[config.mk]
export PLATFORM = ihp-sg13g2
export DESIGN_NAME = dma_streamer
export DESIGN_NICKNAME = d
export VERILOG_FILES = /design/src/rtl/dma_streamer.sv
export SDC_FILE = /design/constraint.sdc
export NUM_CORES = 1
export LEC_CHECK = 0
export BUFFER_PORTS_ARGS = -buffer_cell sg13g2_buf_4
export CORE_MARGIN = 25
export CORE_UTILIZATION = 58
export DETAILED_ROUTE_END_ITERATION = 6
export PLACE_DENSITY = 0.83
export SETUP_SLACK_MARGIN = 0.05
export SLEW_MARGIN = 40
export SYNTH_ARGS = -nofsm -noshare
export SYNTH_HDL_FRONTEND = slang
export SYNTH_SLANG_ARGS = --single-unit
export TNS_END_PERCENT = 10
[constraint.sdc]
create_clock -name clk -period 3.15 [get_ports clk]
set_clock_uncertainty 0.05 [all_clocks]
set_input_delay 0.4725 -clock clk [delete_from_list [all_inputs] [get_ports clk]]
set_output_delay 0.4725 -clock clk [all_outputs]
set_load 0.005 [all_outputs]
[src/rtl/dma_streamer.sv]
// dma_streamer: turns one linear descriptor into AXI4 INCR burst requests.
// Unaligned heads and tails become single-beat narrow transfers. Full bursts stay inside a 4 KB page and never exceed MAX_BEATS.
module dma_streamer #(
    parameter int ADDR_W     = 32,
    parameter int DATA_BYTES = 64,
    parameter int MAX_BEATS  = 256
) (
    input  logic                  clk,
    input  logic                  rstn,
    input  logic                  dma_active_i,
    input  logic                  clear_dma_i,
    input  logic                  desc_valid_i,
    input  logic [ADDR_W-1:0]     desc_addr_i,
    input  logic [ADDR_W-1:0]     desc_num_bytes_i,
    output logic                  desc_ready_o,
    output logic [ADDR_W-1:0]     req_addr_o,
    output logic [7:0]            req_alen_o,
    output logic [2:0]            req_size_o,
    output logic [DATA_BYTES-1:0] req_strb_o,
    output logic                  req_valid_o,
    input  logic                  req_ready_i,
    output logic                  done_o
);
    localparam int                OFF_W      = $clog2(DATA_BYTES);
    localparam logic [ADDR_W-1:0] PAGE_BYTES = ADDR_W'(4096);

    typedef enum logic [1:0] {IDLE, REQ, DONE} state_t;

    state_t                state_q, state_d;
    logic [ADDR_W-1:0]     addr_q, addr_d;
    logic [ADDR_W-1:0]     rem_q, rem_d;

    logic                  abort;
    logic                  desc_accept;
    logic                  req_fire;
    logic [OFF_W-1:0]      off;
    logic                  narrow;
    logic [2:0]            nar_k;
    logic [ADDR_W-1:0]     full_beats, page_beats, beats;
    logic [ADDR_W-1:0]     req_bytes;
    logic [7:0]            alen;
    logic [2:0]            size;
    logic [DATA_BYTES-1:0] strb;

    // The lane mask is 2^k bytes wide, shifted up to the address offset.
    // The offset is 2^k-aligned, so the mask never runs past the bus width.
    function automatic logic [DATA_BYTES-1:0] narrow_strb(input logic [2:0] k,
                                                         input logic [OFF_W-1:0] o);
        logic [DATA_BYTES-1:0] ones;
        ones = (DATA_BYTES'(1) << (1 << k)) - DATA_BYTES'(1);
        return ones << o;
    endfunction

    assign abort       = clear_dma_i || !dma_active_i;
    assign desc_accept = desc_valid_i && desc_ready_o;
    assign req_fire    = (state_q == REQ) && req_ready_i;

    // Request formation from the current address / remaining-byte registers
    always_comb begin
        off    = addr_q[OFF_W-1:0];
        narrow = (off != '0) || (rem_q < ADDR_W'(DATA_BYTES));
        nar_k  = '0;
        for (int k = 0; k < OFF_W; k++) begin
            if ((rem_q >= (ADDR_W'(1) << k)) &&
                ((addr_q & ((ADDR_W'(1) << k) - ADDR_W'(1))) == '0))
                nar_k = 3'(k);
        end
        full_beats = rem_q >> OFF_W;
        page_beats = (PAGE_BYTES - ADDR_W'(addr_q[11:0])) >> OFF_W;
        beats      = full_beats;
        if (beats > ADDR_W'(MAX_BEATS)) beats = ADDR_W'(MAX_BEATS);
        if (beats > page_beats)         beats = page_beats;
        if (narrow) begin
            size      = nar_k;
            alen      = '0;
            req_bytes = ADDR_W'(1) << nar_k;
            strb      = narrow_strb(nar_k, off);
        end else begin
            size      = 3'(OFF_W);
            alen      = 8'(beats - ADDR_W'(1));
            req_bytes = beats << OFF_W;
            strb      = '1;
        end
    end

    always_ff @(posedge clk or negedge rstn) begin
        if (!rstn) begin
            state_q <= IDLE;
            addr_q  <= '0;
            rem_q   <= '0;
        end else begin
            state_q <= state_d;
            addr_q  <= addr_d;
            rem_q   <= rem_d;
        end
    end

    always_comb begin
        state_d = state_q;
        addr_d  = addr_q;
        rem_d   = rem_q;
        if (abort) begin
            state_d = IDLE;
            rem_d   = '0;
        end else begin
            case (state_q)
                IDLE: if (desc_accept) begin
                    addr_d  = desc_addr_i;
                    rem_d   = desc_num_bytes_i;
                    state_d = (desc_num_bytes_i == '0) ? DONE : REQ;
                end
                REQ: if (req_fire) begin
                    addr_d = addr_q + req_bytes;
                    rem_d  = rem_q - req_bytes;
                    if (rem_q == req_bytes) state_d = DONE;
                end
                DONE:    state_d = IDLE;
                default: state_d = IDLE;
            endcase
        end
    end

    // Outputs are gated by rstn so that they read zero while reset is held, regardless of dma_active_i.
    always_comb begin
        desc_ready_o = rstn && (state_q == IDLE) && dma_active_i && !clear_dma_i;
        req_valid_o  = rstn && (state_q == REQ);
        done_o       = rstn && (state_q == DONE);
        req_addr_o   = '0;
        req_alen_o   = '0;
        req_size_o   = '0;
        req_strb_o   = '0;
        if (req_valid_o) begin
            req_addr_o = addr_q;
            req_alen_o = alen;
            req_size_o = size;
            req_strb_o = strb;
        end
    end

endmodule

==> results_dict.tcl, run 1 <==
set metrics [dict create \
    grt_max_degree 17 \
    outcome "finished, violations left" \
    endpoint_kind "flip-flop" \
    required_ns 3.26 \
    synth_area_per_cell_um2 11.8 \
    layout_common_cells "buf_4, o21ai_1, buf_1" \
    postRouteAntennaNets 0 \
    clk_latency_ns 0.30 \
    clkPwrFrac_pct 32.0 \
    peakVddDrop_uv 5980 \
    start_kind "flip-flop" \
    cts_buffers 17 \
    drt-total-wl_um 42000 \
    fin_nets 1457 \
    setup_tns_ns 0 \
    antenna_found_initial 0 \
    wl_per_cell_um 30.0 \
    p_int_mw 2.40 \
    worstMarginPinSlew_ns 0.360 \
    routabilityCongestion 0.678 \
    synthFlopType "dfrbpq_1" \
    placementRows 40 \
    setup_violations 0 \
    grt_pass1_wl_um 63200 \
    grt_pass1_vias 9183 \
    rsz0062_at_grt "false" \
    ys_ff_latch 66 \
    grt_use_total_pct 13.1 \
    hpwlAfterDp_um 33900 \
    cp_max_fo 8 \
    wl_metal2_um 19500 \
    layout.cells.non_filler 1399 \
    design_area_um2 17000 \
    io_pins 180 \
    wl_metal4_um 2860 \
    post_synth_num_cell_types 38 \
    start_util_pct 59.0 \
    drtIter0Drc 1061 \
    fp.dieH_um 203 \
    final_common_cell "buf_4" \
    diodes 0 \
    clkTransAtPathRegs_ns 0.03 \
    ys_warn_count 1 \
    hold_viol 0 \
    fp.dieArea_um2 41300 \
    drive_gt1_share_pct 16.5 \
    drcViolationCount 0 \
    drv_slew 0 \
    synthCells 1157 \
    ys_seq_area_share_pct 23.8 \
    taps 0 \
    sw_frac_of_total_pct 30.2 \
    drv_fanout 1 \
    max_freq_ghz 0.335 \
    hold_path_class "reg2reg" \
    core_area_um2 23100 \
    metal3_length_um 19400 \
    die_w_um 203 \
    holdWs_ns 0.255 \
    path_class "reg2reg" \
    overflow 0 \
    p_leak_nw 499 \
    clock-sinks 66 \
    final.period_utilization_pct 94.8 \
    root_buffer "buf_8" \
    seq_power_share_pct 39.5 \
    cts_max_level 4 \
    slew_headroom_pct 85.7 \
    vias_per_cell 6.93 \
    hold_buffers 0 \
    dr.pass1.iters 5 \
    combPwrFrac_pct 28.5 \
    post-route-min-period_ns 2.99 \
    placedCellCount 1346 \
    critPathArrivalTime_ns 3.09 \
    cts.path.max_buffers 2 \
    violations "fanout limit" \
    routed-via-count 9689 \
    drv_cap 0 \
    area_delta_synth_final_pct 25.1 \
    io_buffers 177 \
    placed_area_um2 16000 \
    synth_area_um2 13600 \
    power_switching_mw 1.04 \
    tritoncts "built" \
    power.density_nw_per_um2 202 \
]
==> worst max-delay path, stage by stage (launching register included) <==
cell	delay [ns]
dfrbpq_1	0.24
nor4_2	0.18
nand4_1	0.18
buf_1	0.15
xnor2_1	0.16
nor2_1	0.12
o21ai_1	0.13
buf_2	0.14
a21o_2	0.18
mux2_1	0.20
or2_1	0.12
nand4_1	0.13
a221oi_1	0.17
buf_2	0.15
buf_1	0.14
and2_1	0.15
nand3_1	0.10
a221oi_1	0.14
==> state kept, by name, indices dropped and copies added, names as in the netlist <==
register	flops
state_q	2
rem_q	32
addr_q	32
==> per-layer routing <==
metal | GRT usage (%) | share of wire (%) | vias up
Metal3 | 21.4 | 46 | 537
Metal1 | - | - | 4586
Metal4 | 0.201 | 6.8 | 33
Metal2 | 31.8 | 46 | 4533
Metal5 | 0 | 0.64 | -
==> power groups by stage <==
stage          clock network [mW]  registers [mW]  logic (mW)
4_1_cts                      1.11            1.36       0.930
6_report                     1.10            1.36       0.983
3_5_place_dp                    0            1.37       0.920
5_1_grt                      1.14            1.37        1.06
2_1_floorplan                   0            1.32       0.724
3_3_place_gp                    0            1.37       0.907
==> cell families (layout without fill, tap and decap cells) <==
group | count (synthesis) | count (layout) | share of synthesized area (%)
and+or+nand+nor | 531 | 531 | 35.4
buffers and inverters | 175 | 416 | 10.5
muxes | 16 | 16 | 2.15
other | 1 | 2 | 0.0533
AOI/OAI and AO/OA | 344 | 344 | 25.5
DFF | 66 | 66 | 23.8
xor gates and xnor gates | 24 | 24 | 2.56
==> worst paths after layout <==
check                           startpoint          to  slack (ns)  depth (start not counted)
worst min-delay path            addr_q[24]  addr_q[24]        0.26                          2
max in group asynchronous             rstn  addr_q[28]        1.69                          5
worst max register to register   addr_q[4]  addr_q[16]        0.16                         17
worst min register to register  addr_q[24]  addr_q[24]        0.26                          2
min in group asynchronous             rstn   rem_q[27]        0.34                          1
worst max-delay path             addr_q[4]  addr_q[16]        0.16                         17
==> layout make-up <==
type	count	area (um2)
clock inverter	14	76.2
tie	2	14.5
sequential	66	3230
fill	1136	6050
multi-input combinational	915	8950
clock buffer	17	749
timing repair buffer	334	3720
inverter	51	278
==> what timing repair did <==
item,in CTS,in global routing
setup buffers,2,20
endpoints found under the setup margin,1,29
pin swaps,2,11
gates resized for setup,0,10
==> cells in the mapped netlist, types with 11 or more instances <==
library cell	n	area, um2
buf_2	15	136
or2_1	17	154
dfrbpq_1	66	3230
nand3_1	45	408
a221oi_1	27	392
and3_1	12	152
xnor2_1	19	276
a21oi_1	93	844
nand2_1	99	719
nor3_1	53	481
and2_1	41	372
and4_1	11	160
nand2b_1	16	145
a21o_1	34	432
nand3b_1	12	152
buf_1	89	646
buf_4	13	189
nand4_1	24	261
nor4_1	22	240
mux2_1	15	272
o21ai_1	155	1410
a22oi_1	30	325
inv_1	51	278
nor2_1	142	1030
==> metrics by stage <==
stage / util, % / power, mW / worst slack (ns)
after floorplan: - / 2.04 / 0.384
after CTS: 73.0 / 3.40 / 0.0935
after global routing: 73.8 / 3.58 / 0.0149
final: 73.8 / 3.44 / 0.165
after detailed placement: 69.4 / 2.29 / 0.102
after global placement: 69.4 / 2.27 / 0.197
No activity file was read; power rests on OpenSTA's default activity.
==> inputs of run 2 (changes only) <==
- REMOVE_ABC_BUFFERS: unset -> 1
==> run 2 against run 1 <==
Net effect:
- combinational power is 2% lower
- via count decreased by 1.8%
- worst hold slack better by 0.0035 ns
- first-iteration DRC count down 19%
- sequential share of layout area rose by 0.10 points
- sequential power barely moved
- critical path type unchanged
- the run still ends with fanout limit unresolved
- core utilization decreased by 0.39 points
- largest power group unchanged
- critical path depth fell by 1
==> results_dict.tcl, run 2 (same netlist as run 1, synthesis figures left out) <==
set metrics [dict create \
    fin_nets 1444 \
    required_ns 3.25 \
    final_common_cell "buf_4" \
    antenna_found_initial 0 \
    max_freq_ghz 0.322 \
    top_regs "addr_q (32), rem_q (32), state_q (2)" \
    seq_power_share_pct 39.7 \
    cts_max_level 4 \
    drive_gt1_share_pct 16.7 \
    diodes 0 \
    slew_headroom_pct 85.6 \
    clkPwrFrac_pct 32.2 \
    drv_cap 0 \
    critPathArrivalTime_ns 3.20 \
    groute.layer.metal2.usage_pct 30.6 \
    tritoncts "built" \
    grt_use_total_pct 12.9 \
    vias_per_cell 6.87 \
    violations "fanout limit" \
    gr-usage-metal3_pct 21.3 \
    sw_frac_of_total_pct 30.2 \
    design_area_um2 16900 \
    fill_cells 1161 \
    endpoint "addr_q[21]" \
    die_w_um 203 \
    placed_area_um2 16100 \
    cp_max_fo 8 \
    final_core_util_pct 73.4 \
    p_leak_nw 500 \
    top_usage_layer "Metal2" \
    outcome "finished, violations left" \
    rrSetupSlack_ns 0.05 \
    postRouteAntennaNets 0 \
    hold_viol 0 \
    setup_violations 0 \
    rsz0062_at_grt "true" \
    clock-sinks 66 \
    io_buffers 177 \
    endpoint_kind "flip-flop" \
    routabilityCongestion 0.633 \
    holdWs_ns 0.259 \
    use_metal4_pct 0.772 \
    startpoint "addr_q[7]" \
    area_delta_synth_final_pct 24.4 \
    post-route-min-period_ns 3.10 \
    path_class "reg2reg" \
    r2r-start "addr_q[7]" \
    drt-total-wl_um 41300 \
    clkTransAtPathRegs_ns 0.03 \
    worstMarginPinSlew_ns 0.361 \
    dr.pass1.iters 5 \
    layout_common_cells "buf_4, o21ai_1, nor2_1" \
    setup_tns_ns 0 \
    hold_buffers 0 \
    grt_max_degree 17 \
    start_util_pct 59.0 \
    core_area_um2 23100 \
    drcViolationCount 0 \
    drtIter0Drc 860 \
    hold_path_class "reg2reg" \
    grt_pass1_vias 9244 \
    root_buffer "buf_8" \
    regToRegEndpoint "addr_q[21]" \
    overflow 0 \
    multi_input_area_um2 8940 \
    register_area_um2 3230 \
    final.period_utilization_pct 98.5 \
    routed-via-count 9518 \
    cts_buffers 17 \
    start_kind "flip-flop" \
    peakVddDrop_uv 6520 \
    power.density_nw_per_um2 203 \
    taps 0 \
    combPwrFrac_pct 28.1 \
    power_switching_mw 1.04 \
    drv_fanout 1 \
    cts.path.max_buffers 2 \
    wl_per_cell_um 29.8 \
    grt_pass1_wl_um 63000 \
    fp.dieH_um 203 \
    io_pins 180 \
    p_total_mw 3.44 \
    drv_slew 0 \
    fp.dieArea_um2 41300 \
    reg2regPathDepth 16 \
    p_int_mw 2.40 \
    clk_latency_ns 0.30 \
    hpwlAfterDp_um 33300 \
    placementRows 40 \
]
run 2: metal layers:
| layer | wire length (um) | part of all wire, % |
|---|---|---|
| Metal2 | 18500 | 45 |
| Metal3 | 19200 | 47 |
| Metal4 | 3350 | 8.1 |
| Metal5 | 162 | 0.39 |
run 2: worst min path at each step:
stage | from | endpoint | slack, ns | cells past startpoint
6_report | addr_q[24] | addr_q[24] | 0.26 | 2
5_1_grt | addr_q[24] | addr_q[24] | 0.27 | 2
4_1_cts | addr_q[24] | addr_q[24] | 0.25 | 2
3_5_place_dp | addr_q[24] | addr_q[24] | 0.24 | 2
3_3_place_gp | addr_q[24] | addr_q[24] | 0.24 | 2
2_1_floorplan | addr_q[24] | addr_q[24] | 0.23 | 2
run 2: repair_timing:
action | 4_1_cts | 5_1_grt
resized for setup | 0 | 9
setup buffers | 0 | 4
setup endpoints to repair | 0 | 40
run 2: critical path, stage by stage, from the launching register on:
cell and delay [ns]:
dfrbpq_1 0.23, nor3_1 0.22, nand4_1 0.19, a221oi_1 0.28, and4_1 0.22, a22oi_1 0.11
a21oi_2 0.16, buf_2 0.17, buf_1 0.14, mux2_1 0.14, a22oi_1 0.08, a21o_1 0.14
a221oi_1 0.15, buf_4 0.17, and4_1 0.25, nand3_1 0.11, a221oi_1 0.16
run 2: per-stage QoR:
stage / instances / worst slack [ns]
4_1_cts: 1382 / 0.168
5_1_grt: 1386 / -0.0152
6_report: 1386 / 0.0485
2_1_floorplan: 1034 / -1.34
3_5_place_dp: 1351 / 0.194
3_3_place_gp: 1351 / 0.299
run 2: cell type report:
cell class	instances	area share, %
multi-input cells	915	52.8
repair buffers	321	21.5
flip-flops and latches	66	19.1
clock buffers	17	4.43
inverters	51	1.64
clock inverters	14	0.450
tie cells	2	0.0857
run 2: power groups by stage:
stage / logic [mW] / clock network (mW) / registers (mW)
after floorplan: 0.577 / 0 / 1.37
after global placement: 0.905 / 0 / 1.37
after detailed placement: 0.919 / 0 / 1.37
after CTS: 0.928 / 1.11 / 1.36
after global routing: 1.05 / 1.15 / 1.38
final: 0.965 / 1.11 / 1.37
